[config.mk]
export PLATFORM = asap7
export DESIGN_NAME = spi_peripheral
export DESIGN_NICKNAME = d
export VERILOG_FILES = /design/src/rtl/spi_peripheral.sv
export SDC_FILE = /design/constraint.sdc
export NUM_CORES = 1
export LEC_CHECK = 0
export ABC_AREA = 0
export BUFFER_PORTS_ARGS = -buffer_cell BUFx2_ASAP7_75t_R
export CAP_MARGIN = 10
export CORE_ASPECT_RATIO = 1.5
export CORE_MARGIN = 1.2
export CORE_UTILIZATION = 57
export CORNER = TC
export CTS_CLUSTER_DIAMETER = 5
export DETAILED_ROUTE_END_ITERATION = 8
export PLACE_DENSITY = 0.78
export SETUP_SLACK_MARGIN = 20.0
export SLEW_MARGIN = 10
export SYNTH_ARGS = -nofsm -noshare
export SYNTH_HDL_FRONTEND = slang
export SYNTH_SLANG_ARGS = --single-unit
[constraint.sdc]
# times in ps, capacitances in fF
create_clock -name clk48 -period 330 [get_ports clk48]
set_clock_uncertainty 5 [all_clocks]
set_input_delay 66 -clock clk48 [delete_from_list [all_inputs] [get_ports clk48]]
set_output_delay 66 -clock clk48 [all_outputs]
set_load 0.5 [all_outputs]
[src/rtl/spi_peripheral.sv]
// spi_peripheral: SPI mode-0 peripheral, oversampled in clk48, with a one-entry transmit buffer
module spi_peripheral #(
  parameter int WIDTH = 8,
  parameter int SYNC_STAGES = 2
) (
  input  logic             clk48,
  input  logic             rst,
  input  logic             sclk,
  input  logic             ss_n,
  input  logic             mosi,
  output logic             miso,
  output logic             miso_oe,
  output logic [WIDTH-1:0] rx_data,
  output logic             rx_valid,
  input  logic [WIDTH-1:0] tx_data,
  input  logic             tx_valid,
  output logic             tx_ready,
  output logic             tx_underrun,
  output logic             busy
);
  localparam int CW = (WIDTH > 1) ? $clog2(WIDTH) : 1;
  typedef enum logic {IDLE, ACTIVE} state_t;
  state_t state_q;
  logic [SYNC_STAGES-1:0] sclk_sq, ss_sq, mosi_sq;
  logic sclk_hq, ss_hq;
  logic [CW-1:0] bit_cnt_q;
  logic [WIDTH-1:0] rx_shift_q, tx_shift_q, buf_q, rx_data_q;
  logic rx_valid_q, miso_q, miso_oe_q, busy_q, tx_ready_q, tx_underrun_q;
  logic sclk_s, ss_s, mosi_s, sclk_rise, sclk_fall, ss_rise, ss_fall;
  logic load, wr, last;
  logic [WIDTH-1:0] load_d, rx_d, tx_d;
  assign sclk_s = sclk_sq[SYNC_STAGES-1];
  assign ss_s = ss_sq[SYNC_STAGES-1];
  assign mosi_s = mosi_sq[SYNC_STAGES-1];
  assign sclk_rise = sclk_s & ~sclk_hq;
  assign sclk_fall = ~sclk_s & sclk_hq;
  assign ss_rise = ss_s & ~ss_hq;
  assign ss_fall = ~ss_s & ss_hq;
  assign wr = tx_valid & tx_ready_q;
  assign last = bit_cnt_q == CW'(WIDTH - 1);
  assign load_d = tx_ready_q ? '0 : buf_q;
  assign rx_d = {rx_shift_q[WIDTH-2:0], mosi_s};
  assign tx_d = (bit_cnt_q == '0) ? load_d : tx_shift_q << 1;
  // A load happens at frame start and at each word boundary on a falling SCLK edge, unless ss_n rises first
  assign load = (state_q == IDLE) ? ss_fall : (~ss_rise & sclk_fall & (bit_cnt_q == '0));
  // Synchronize the asynchronous pins and keep one history flop for edge detection
  always_ff @(posedge clk48) begin
    if (rst) begin
      sclk_sq <= '0;
      ss_sq <= '1;
      mosi_sq <= '0;
      sclk_hq <= 1'b0;
      ss_hq <= 1'b1;
    end else begin
      sclk_sq <= {sclk_sq[SYNC_STAGES-2:0], sclk};
      ss_sq <= {ss_sq[SYNC_STAGES-2:0], ss_n};
      mosi_sq <= {mosi_sq[SYNC_STAGES-2:0], mosi};
      sclk_hq <= sclk_s;
      ss_hq <= ss_s;
    end
  end
  // Transmit buffer: a write fills it, a load empties it; a write in a load cycle waits for the next word
  always_ff @(posedge clk48) begin
    if (rst) begin
      buf_q <= '0;
      tx_ready_q <= 1'b1;
      tx_underrun_q <= 1'b0;
    end else begin
      buf_q <= wr ? tx_data : buf_q;
      tx_ready_q <= wr ? 1'b0 : (load ? 1'b1 : tx_ready_q);
      tx_underrun_q <= load & tx_ready_q;
    end
  end
  // Frame state machine; ss_n rising takes priority over any coincident SCLK edge
  always_ff @(posedge clk48) begin
    if (rst) begin
      state_q <= IDLE;
      bit_cnt_q <= '0;
      rx_shift_q <= '0;
      tx_shift_q <= '0;
      rx_data_q <= '0;
      rx_valid_q <= 1'b0;
      miso_q <= 1'b0;
      miso_oe_q <= 1'b0;
      busy_q <= 1'b0;
    end else begin
      rx_valid_q <= 1'b0;
      if (state_q == IDLE) begin
        if (ss_fall) begin
          state_q <= ACTIVE;
          bit_cnt_q <= '0;
          miso_oe_q <= 1'b1;
          busy_q <= 1'b1;
          tx_shift_q <= load_d;
          miso_q <= load_d[WIDTH-1];
        end
      end else if (ss_rise) begin
        state_q <= IDLE;
        bit_cnt_q <= '0;
        miso_oe_q <= 1'b0;
        miso_q <= 1'b0;
        busy_q <= 1'b0;
      end else if (sclk_rise) begin
        rx_shift_q <= rx_d;
        bit_cnt_q <= last ? '0 : bit_cnt_q + 1'b1;
        if (last) begin
          rx_data_q <= rx_d;
          rx_valid_q <= 1'b1;
        end
      end else if (sclk_fall) begin
        tx_shift_q <= tx_d;
        miso_q <= tx_d[WIDTH-1];
      end
    end
  end
  assign miso = miso_q;
  assign miso_oe = miso_oe_q;
  assign rx_data = rx_data_q;
  assign rx_valid = rx_valid_q;
  assign tx_ready = tx_ready_q;
  assign tx_underrun = tx_underrun_q;
  assign busy = busy_q;
endmodule
==> results of run 1 <==
==> report_power, final <==
| part | switching (mW) | leakage [nW] | internal, mW |
|---|---|---|---|
| registers | 0.00488 | 10.4 | 0.175 |
| logic | 0.0151 | 16.8 | 0.0143 |
| clock network | 0.0531 | 0.861 | 0.0349 |
| total | 0.0731 | 28.1 | 0.224 |
==> routing by layer <==
metal	vias to the layer above	GRT usage [%]	wire length, um
M1	753	-	-
M2	989	11.81	145
M3	72	14.49	248
M4	24	2.315	28
M5	0	2.613	17
M6	0	0	0
M7	-	0	0
==> cell usage in the layout, fill, tap and decap left out, types with 4 or more instances in the layout <==
cell       n
OA211x2   25
NAND2x1   21
BUFx2     32
AOI21x1    9
BUFx3      4
NOR2x1     8
AND3x1     6
OR2x2      7
OR3x1     12
INVx1     27
OA22x2     5
DFFHQNx1  47
OA21x2     4
AO21x1    10
==> Yosys cell counts (all sizes together) <==
library cell	n	area share [%]
DFFHQN	47	48
INV	29	4.5
OA211	25	10
NAND2	21	6.4
BUF	14	4.7
OR3	12	3.7
AO21	11	3.4
AOI21	9	3.7
NOR2	8	2.4
OR2	7	2.1
AND3	6	1.8
OA22	5	2.5
OA21	4	1.4
AND2	2	0.61
AND4	2	0.71
AOI211	2	1.2
OAI21	2	0.82
OR4	2	0.71
OR5	1	0.41
XOR2	1	0.56
==> state kept, by name (all words and copies together), names as in the netlist, 2 cells and up <==
signal	flops
sclk_sq	2
tx_shift_q	7
mosi_sq	2
rx_data	8
ss_sq	2
rx_shift_q	7
bit_cnt_q	3
buf_q	8
==> worst max-delay path by stage <==
stage          startpoint  slack (ps)          to  depth (start not counted)
6_report          state_q          39  rx_data[7]                          5
2_1_floorplan    ss_sq[1]          71  rx_data[7]                          7
3_5_place_dp      state_q          44  rx_data[7]                          5
5_1_grt           state_q          35  rx_data[7]                          5
4_1_cts           state_q          42  rx_data[7]                          5
3_3_place_gp      state_q          50  rx_data[7]                          5
==> stage by stage <==
| step | hold WS [ps] | cells | utilization, % |
|---|---|---|---|
| floorplan | 40.68 | 210 | - |
| global placement | 44.47 | 289 | 65.49 |
| detailed placement | 44.73 | 289 | 65.49 |
| CTS | 14.27 | 297 | 67.07 |
| global route | 9.802 | 297 | 67.07 |
| finish | 15.56 | 297 | 67.07 |
==> worst max-delay path, stage by stage (launching register included) <==
cell and delay (ps):
DFFHQNx1 84, AO21x2 54, OR5x1 52, BUFx3 35, NAND2x1 17, OA211x2 28
==> logic make-up (layout without fill, tap and decap cells) <==
| group | after synthesis | after routing | synth area share (%) |
|---|---|---|---|
| simple gates | 61 | 61 | 18.96 |
| compound gates | 58 | 58 | 23.29 |
| flops | 47 | 47 | 47.91 |
| buf+inv | 43 | 68 | 9.276 |
| xor+xnor | 1 | 1 | 0.5607 |
==> layout make-up <==
| cell class | count | area share, % |
|---|---|---|
| clock buffer | 7 | 2.132 |
| clock inverter | 1 | 0.2269 |
| inverter | 29 | 4.038 |
| multi-input combinational | 120 | 38.11 |
| sequential | 47 | 42.65 |
| tap | 62 | 5.626 |
| timing repair buffer | 31 | 7.214 |
==> out/results.env, run 1 <==
CP_DATA_ARRIVAL_TIME_PS=330
SYNTH.FF_LATCH_COUNT=47
SYN_AVG_CELL_AREA_UM2=0.1362
POST_SYNTH_INSTANCE_AREA_UM2=28.61
FINALCRITICALPERIOD_PS=290.6
SETUP.WORST_PATH.END_CLASS='flip-flop'
P_R_AREA_GROWTH_VS_SYN_PCT=12.33
MAX_SLEW.WORST_PIN.SLEW_PS=139.6
DIE-HEIGHT_UM=11.08
TIMING.FINAL.SETUP_VIOLATIONS=0
CLOCK-SINKS=47
WORSTHOLDPATHTYPE='primary input to flip-flop'
POSTSYNTHCELLCOUNT=210
TIMING.REG2REG.SETUP_SLACK_PS=39
INITIAL_STANDARD_CELL_UTILIZATION_OF_THE_CORE_PCT=59.71
MULTIINPUTGATEAREA_UM2=12.25
DETAILEDPLACE.WORSTSLACK_PS=44.03
PLACEDINSTANCEAREA_UM2=31.38
SEQCELLAREA_UM2=13.71
POST-ROUTE-WORST-SETUP-SLACK_PS=39.44
SYNTH.NET_COUNT=224
RR_WORST_DEPTH=5
SETUP.WORST_PATH.START_CLASS='flip-flop'
CTS.REPAIR_TIMING.SETUP_BUFFER_COUNT=0
P_TOTAL_mW=0.2969
DR.FIRST_ITER.DRC_COUNT=25
GRT_SETUP_UNREPAIRED='no'
CLOCK.FMAX_MHz=3442
FINAL_LAYOUT_SIZE_SUFFIX_GT1_SHARE_PCT=36.60
WORSTHOLDPATHCELLS=2
CTS-BUFFERS-INSERTED=5
SLEW_HEADROOM_PCT=56.36
PORT-BUFFER-COUNT=27
1ST_PASS_ROUTER_ITERATIONS=3
YOSYS_WARNINGS=1
GP_ROUTABILITY_CONGESTION=0.4975
VIAS=1838
GRT_PASS1_VIAS=1816
REGTOREGSTARTPOINT='state_q'
DPL.HPWL_UM=340.2
ROUTED_WIRE_LENGTH_PER_INSTANCE_UM=1.481
FIN_NETS=248
CTS.HTREE.LEVELS=2
GRT_FIRST_PASS_WIRELENGTH_UM=768
POSTCTSHOLDBUFS=0
DRT_WL_TOTAL_UM=440
MIN_FROM='mosi'
POST_CTS_RESIZE_COUNT=0
CTS_TREE='done'
GRT_START_MAX_NET_PINS=25
POSTROUTEANTENNANETS=0
POWER.DENSITY_CELL_AREA_nW_PER_UM2=9240
TYPE_OF_THE_SETUP_PATH_WITH_THE_LEAST_SLACK='flip-flop to flip-flop'
REPORT.FINAL.HOLD_VIOL_COUNT=0
OUTCOME='finished clean'
CRITICAL_PATH_RT_PS=370
IOPINCOUNT=28
CLK_LATENCY_PS=57
DESIGN_AREA_UM2=32.13
TOTAL_LEAKAGE_POWER_nW=28.10
POST-ROUTE-DRC-COUNT=0
CLOCK_TREE.ROOT_CELL='BUFx2'
GROUTE.USAGE.OVERALL_PCT=6.443
DETAIL_ROUTE.VIAS_PER_CELL=6.189
AGGREGATE_GLOBAL_ROUTING_OVERFLOW=0
POST_SYNTHESIS_SEQUENTIAL_AREA_RATIO_PCT=47.91
FILLERS=245
FINAL_MAX_SLEW_VIOL_COUNT=0
DIE_AREA_UM2=90.65
FLOORPLAN.ROWS=31
DIODE_INSERTION_COUNT_FOR_ANTENNA_REPAIR=0
VDD_DROP_MAX_mV=4.190
FINALSETUPTNS_PS=0
HOLD_CRIT_ENDPOINT='mosi_sq[0]'
MAX_CAP_VIOLATIONS=0
R2R_END='rx_data[7]'
STD_CELL_CORE_AREA_UM2=47.91
SYNTHDISTINCTLIBCELLS=24
WORST_PATH_FANOUT_MAX=17
MIN_PERIOD_OVER_PERIOD_PCT=88.05
CTS_MAX_PATH_BUFFERS=2
DIEWIDTH_UM=8.184
CTS.REPORTEDPATHS.CLKPINSLEW_PS=42
(Power assumes the default switching activity.)
==> run 2: changes to the inputs <==
--- a/config.mk
+++ b/config.mk
@@ -14,8 +14,8 @@
 export CORNER = TC
 export CTS_CLUSTER_DIAMETER = 5
 export DETAILED_ROUTE_END_ITERATION = 8
-export PLACE_DENSITY = 0.78
-export SETUP_SLACK_MARGIN = 20.0
+export PLACE_DENSITY = 0.89
+export SETUP_SLACK_MARGIN = 40.0
 export SLEW_MARGIN = 10
 export SYNTH_ARGS = -nofsm -noshare
 export SYNTH_HDL_FRONTEND = slang
==> run 2 against run 1 <==
Global-route usage shrank 0.30 points. Design area is essentially flat. Hold slack gained 1.8 ps. Total power shrank 2.5%. Sequential cell count is the same. Maximum frequency grew 4.3%. Sequential power is essentially flat. Highest routed layer unchanged.
==> out/results.env, run 2 (synthesis gave the netlist of run 1 again) <==
CRITICAL_PATH_RT_PS=368  # -2 ps
IOPINCOUNT=28  # unchanged
GRT_START_MAX_NET_PINS=20  # -20%
LAYOUT_COMMON_CELLS='DFFHQNx1 (46), BUFx2 (33), INVx1 (27)'
VDD_DROP_MAX_mV=4.836  # +15%
FILLERS=254  # +3.7%
TIMING.FINAL.SETUP_VIOLATIONS=0  # unchanged
GRT_FIRST_PASS_WIRELENGTH_UM=719  # -6.4%
VIAS=1841  # +0.16%
FIN_NETS=249  # +0.40%
POST-ROUTE-DRC-COUNT=0  # unchanged
CP_DATA_ARRIVAL_TIME_PS=317  # -14 ps
COMBPWRFRAC_PCT=10.3  # +0.4 points
CLK_LATENCY_PS=55  # -2 ps
OUTCOME='finished clean'
GRT_SETUP_UNREPAIRED='no'
STD_CELL_CORE_AREA_UM2=47.91  # unchanged
WORST_PATH_FANOUT_MAX=17  # unchanged
NETSWITCHINGPOWER_mW=0.07072  # -3.3%
CTS_MAX_PATH_BUFFERS=2  # unchanged
DPL.HPWL_UM=327.7  # -3.7%
WL_M2_UM=150  # +3.4%
CLOCK.FMAX_MHz=3589  # +4.3%
AGGREGATE_GLOBAL_ROUTING_OVERFLOW=0  # unchanged
USE_M2_PCT=11.29  # -0.51 points
SETUP.WORST_PATH.START_CLASS='flip-flop'
DR.FIRST_ITER.DRC_COUNT=32  # +28%
GP_ROUTABILITY_CONGESTION=0.4683  # -5.9%
PLACEDCELLCOUNT=290  # +0.35%
POWER.DENSITY_CELL_AREA_nW_PER_UM2=9002  # -2.6%
PWR-SHARE-CLK_PCT=27.7  # -1.9 points
SW_RATIO_PCT=24.43  # -0.20 points
MOSTFREQUENTLAYOUTCELL='DFFHQNx1'
MIN_PERIOD_OVER_PERIOD_PCT=84.44  # -3.6 points
MAX_SLEW.WORST_PIN.SLEW_PS=120.7  # -18.94 ps
WORSTHOLDPATHCELLS=2  # unchanged
DESIGN_AREA_UM2=32.16  # about the same
PORT-BUFFER-COUNT=27  # unchanged
GLOBALROUTEM3UTIL_PCT=13.57  # -0.92 points
WORST_PATH_LARGEST_CELL_DELAY_PS=88  # +4 ps
FINALSETUPTNS_PS=0  # unchanged
WORSTHOLDPATHTYPE='primary input to flip-flop'
FINAL_MAX_SLEW_VIOL_COUNT=0  # unchanged
CTS.REPORTEDPATHS.CLKPINSLEW_PS=39  # -3 ps
RR_WORST_DEPTH=4  # -1
DIEWIDTH_UM=8.184  # unchanged
SLEW_HEADROOM_PCT=62.28  # +5.9 points
TYPE_OF_THE_SETUP_PATH_WITH_THE_LEAST_SLACK='flip-flop to flip-flop'
M3WIRELENGTH_UM=230  # -7.3%
PLACEDINSTANCEAREA_UM2=31.46  # +0.28%
GRT_PASS1_VIAS=1720  # -5.3%
CTS_TREE='done'
SEQUENTIALPOWERSHARE_PCT=62.0  # +1.5 points
DIE_AREA_UM2=90.65  # unchanged
DIODE_INSERTION_COUNT_FOR_ANTENNA_REPAIR=0  # unchanged
DETAIL_ROUTE.VIAS_PER_CELL=6.178  # -0.17%
CLOCK_TREE.ROOT_CELL='BUFx2'
WORST_PATH_MAX_DELAY_CELL='OR5x2'
DIE-HEIGHT_UM=11.08  # unchanged
P_R_AREA_GROWTH_VS_SYN_PCT=12.44  # about the same
CTS-BUFFERS-INSERTED=5  # unchanged
CTS.HTREE.LEVELS=2  # unchanged
GRT-BUSIEST-LAYER='M3'
CRIT_PATH_CELL_TRACE='AO21x2, OR5x2, NAND2x1, OA211x2'
FINALCRITICALPERIOD_PS=278.6  # -11.91 ps
DRT_WL_TOTAL_UM=434  # -1.4%
POSTCTSHOLDBUFS=0  # unchanged
FINAL_LAYOUT_SIZE_SUFFIX_GT1_SHARE_PCT=37.71  # +1.1 points
REPORT.FINAL.HOLD_VIOL_COUNT=0  # unchanged
GROUTE.USAGE.OVERALL_PCT=6.147  # -0.30 points
P_INT_mW=0.2188  # -2.2%
INITIAL_STANDARD_CELL_UTILIZATION_OF_THE_CORE_PCT=59.71  # unchanged
ROUTED_WIRE_LENGTH_PER_INSTANCE_UM=1.456  # -1.7%
AMOUNT_OF_WIRE_ON_M4_AFTER_DETAILED_ROUTING_UM=31  # +11%
FLOORPLAN.ROWS=31  # unchanged
M4_USAGE_PCT=1.997  # -0.32 points
1ST_PASS_ROUTER_ITERATIONS=2  # -1
POSTROUTEANTENNANETS=0  # unchanged
LAYOUT_CELLS_EXCL_FILL=298  # +0.34%
MAX_CAP_VIOLATIONS=0  # unchanged
CLOCK-SINKS=47  # unchanged
SETUP.WORST_PATH.END_CLASS='flip-flop'
TOTAL_LEAKAGE_POWER_nW=28.09  # about the same
## run 2: repair_timing
action / in CTS / in global routing
setup endpoints to repair: 8 / 2
setup buffers: 0 / 0
endpoints found under the hold margin: 0 / 0
gates resized for setup: 1 / 1
## run 2: path summary, 6_finish.rpt
kind,end,slack (ps),startpoint
worst max-delay path,rx_data[3],51,state_q
worst min-delay path,sclk_sq[0],17,sclk
worst max register to register,rx_data[3],51,state_q
worst min register to register,mosi_sq[1],39,mosi_sq[0]
## run 2: power groups by stage
stage	sequential [mW]	combinational, mW	clock, mW
6_report	0.180	0.0298	0.0802
5_1_grt	0.180	0.0314	0.0849
4_1_cts	0.180	0.0300	0.0807
3_5_place_dp	0.187	0.0299	0
3_3_place_gp	0.187	0.0296	0
2_1_floorplan	0.186	0.0255	0
## run 2: cell type report
type                       count  area [um2]  area share, %
timing repair buffer          32       2.406          7.480
sequential                    47       13.72          42.66
inverter                      29       1.298          4.034
tap                           62       1.808          5.621
clock buffer                   8      0.6707          2.085
multi-input combinational    120       12.26          38.12
## run 2: worst max-delay path: cells and delay by family (launching register included)
kind | cells | cell delay, ps
AND/OR/NAND/NOR | 2 | 111
flip-flops | 1 | 84
AO/OA/AOI/OAI | 2 | 64
## run 2: layer usage
| layer | vias up | share of wire (%) |
|---|---|---|
| M7 | - | 0 |
| M6 | 0 | 0 |
| M2 | 982 | 35 |
| M4 | 21 | 7.1 |
| M1 | 755 | - |
| M3 | 83 | 53 |
| M5 | 0 | 5.1 |
## run 2: stage by stage
stage	setup WS, ps	hold WS [ps]	total power, mW	util, %
global placement	42.17	41.13	0.2166	65.67
finish	51.36	17.36	0.2895	67.13
detailed placement	34.76	41.34	0.2170	65.67
floorplan	70.79	40.68	0.2111	-
CTS	49.73	15.30	0.2902	67.10
global route	41.78	12.87	0.2963	67.13
==> run 3: changes to the inputs <==
==> constraint.sdc (replaced) <==
# times in ps, capacitances in fF
create_clock -name clk48 -period 290 [get_ports clk48]
set_clock_uncertainty 5 [all_clocks]
set_input_delay 58 -clock clk48 [delete_from_list [all_inputs] [get_ports clk48]]
set_output_delay 58 -clock clk48 [all_outputs]
set_load 0.5 [all_outputs]
==> run 3 against run 2 <==
Core utilization grew 2.4 points. Combinational power grew 25%. Non-clock buffer count grew 12. Total power grew 15%. Hold slack lost 8.1 ps. Via count grew 0.54%. Sequential cell count is the same. Cell count grew 4.0%. Sequential power grew 13%. Clock power grew 14%. Largest cell class unchanged.
==> out/results.env, run 3 (synthesis gave the netlist of run 1 again) <==
OUTCOME='finished clean'
TIMING.FINAL.SETUP_VIOLATIONS=0  # unchanged
CRITPATHTOPFAMILY='flip-flops'
TYPE_OF_THE_SETUP_PATH_WITH_THE_LEAST_SLACK='flip-flop to flip-flop'
DETAILEDPLACE.WORSTSLACK_PS=35.15  # +0.3936 ps
FIN_NETS=261  # +4.8%
MOSTFREQUENTLAYOUTCELL='DFFHQNx1'
VIAS=1851  # +0.54%
POWER.DENSITY_CELL_AREA_nW_PER_UM2=9960  # +11%
GROUTE.USAGE.OVERALL_PCT=6.310  # +0.16 points
ROUTED_WIRE_LENGTH_PER_INSTANCE_UM=1.461  # +0.34%
CTS.HTREE.LEVELS=2  # unchanged
DPL.HPWL_UM=328.9  # +0.37%
CRITICAL_PATH_RT_PS=329  # -39 ps
WORST_PATH_LARGEST_CELL_DELAY_PS=75  # -13 ps
CTS_TREE='done'
GRT_START_MAX_NET_PINS=19  # -5.0%
POST-ROUTE-DRC-COUNT=0  # unchanged
CLOCK_TREE.ROOT_CELL='BUFx2'
TOTAL_LEAKAGE_POWER_nW=30.40  # +8.2%
POSTROUTEANTENNANETS=0  # unchanged
POST-ROUTE-WORST-SETUP-SLACK_PS=43.26  # -8.096 ps
PORT-BUFFER-COUNT=27  # unchanged
DIODE_INSERTION_COUNT_FOR_ANTENNA_REPAIR=0  # unchanged
DR.FIRST_ITER.DRC_COUNT=43  # +34%
DIE-HEIGHT_UM=11.08  # unchanged
AGGREGATE_GLOBAL_ROUTING_OVERFLOW=0  # unchanged
GRT_FIRST_PASS_WIRELENGTH_UM=751  # +4.5%
STD_CELL_CORE_AREA_UM2=47.91  # unchanged
PLACEDINSTANCEAREA_UM2=31.96  # +1.6%
MAX_CAP_VIOLATIONS=0  # unchanged
CP_BUFS_INVS=1  # +1
SLEW_HEADROOM_PCT=62.06  # -0.23 points
CTS.REPORTEDPATHS.CLKPINSLEW_PS=40  # about the same
FINALCRITICALPERIOD_PS=246.7  # -31.90 ps
P_TOTAL_mW=0.3318  # +15%
WORSTHOLDPATHTYPE='primary input to flip-flop'
FINALSETUPTNS_PS=0  # unchanged
DESIGN_AREA_UM2=33.32  # +3.6%
CTS_MAX_PATH_BUFFERS=2  # unchanged
SETUP.WORST_PATH.START_CLASS='flip-flop'
LAYOUT_COMMON_CELLS='DFFHQNx1 (47), BUFx2 (34), INVx1 (27)'
VDD_DROP_MAX_mV=4.639  # -4.1%
FINAL_LAYOUT_SIZE_SUFFIX_GT1_SHARE_PCT=40.32  # +2.6 points
CTS-BUFFERS-INSERTED=5  # unchanged
GRT_PASS1_VIAS=1818  # +5.7%
1ST_PASS_ROUTER_ITERATIONS=2  # unchanged
SETUP.WORST_PATH.END_CLASS='flip-flop'
INITIAL_STANDARD_CELL_UTILIZATION_OF_THE_CORE_PCT=59.71  # unchanged
REPORT.FINAL.HOLD_VIOL_COUNT=0  # unchanged
CLK_LATENCY_PS=56  # about the same
P_R_AREA_GROWTH_VS_SYN_PCT=16.46
CLOCK-SINKS=47  # unchanged
MIN_PERIOD_OVER_PERIOD_PCT=85.08  # +0.65 points
WORST_PATH_FANOUT_MAX=6  # -11
GRT_SETUP_UNREPAIRED='yes'
CP_DATA_ARRIVAL_TIME_PS=286  # -31 ps
IOPINCOUNT=28  # unchanged
WORST_PATH_MAX_DELAY_CELL='DFFHQNx1'
CLOCK.FMAX_MHz=4053  # +13%
FINAL_MAX_SLEW_VIOL_COUNT=0  # unchanged
FLOORPLAN.ROWS=31  # unchanged
DETAIL_ROUTE.VIAS_PER_CELL=5.971  # -3.3%
FILLERS=255  # +0.39%
MAX_SLEW.WORST_PIN.SLEW_PS=121.4  # +0.7254 ps
DIE_AREA_UM2=90.65  # unchanged
GP_ROUTABILITY_CONGESTION=0.4715  # +0.68%
CRIT_PATH_CELL_TRACE='AO21x2, OR5x1, BUFx3, NAND2x1, OA211x2'
DRT_WL_TOTAL_UM=453  # +4.4%
TIMING.HOLD.WS_PS=9.245  # -8.110 ps
DIEWIDTH_UM=8.184  # unchanged
==> run 3: report_power, final <==
group          leakage, nW  switching (mW)  internal (mW)
Combinational         19.3          0.0187         0.0185
Clock                0.682          0.0579         0.0334
Sequential            10.4         0.00457          0.199
Total                 30.4          0.0811          0.251
==> run 3: layer usage <==
layer  part of all wire, %  global-route usage, %  wire length, um
M2                      34                  11.93              155
M3                      53                  13.39              240
M4                     6.2                  2.224               28
M5                     6.0                  3.255               27
M6                       0                      0                0
M7                       0                      0                0
==> run 3: final cells by class <==
type,count,area [um2],share of cell area [%]
inverters,29,1.298,3.895
flip-flops and latches,47,13.71,41.14
clock buffers,8,0.6707,2.013
well taps,62,1.808,5.427
multi-input cells,120,12.31,36.94
repair buffers,44,3.528,10.59
==> run 3: what timing repair did <==
item	in CTS	in global routing
setup endpoints to repair	8	12
hold buffers	0	0
pin swaps	0	2
resized for setup	3	2
setup buffers	1	4
cloned	0	2
==> run 3: worst reg2reg max path, delay by kind of cell (launching register included) <==
family	cells	stage delay [ps]
AND/OR/NAND/NOR	2	61
flip-flops	1	75
AO/OA/AOI/OAI	2	63
buffers and inverters	1	31
==> run 3: final timing paths <==
check | startpoint | endpoint | slack, ps | depth (start not counted)
max | ss_hq | rx_data[4] | 43 | 5
min | mosi | mosi_sq[0] | 9 | 2
max reg2reg | ss_hq | rx_data[4] | 43 | 5
min reg2reg | ss_sq[0] | ss_sq[1] | 39 | 1
==> run 3: metrics by stage <==
step / utilization, % / cells
4_1_cts: 68.41 / 304
3_3_place_gp: 66.71 / 295
2_1_floorplan: - / 210
6_report: 69.54 / 310
5_1_grt: 69.54 / 310
3_5_place_dp: 66.71 / 295
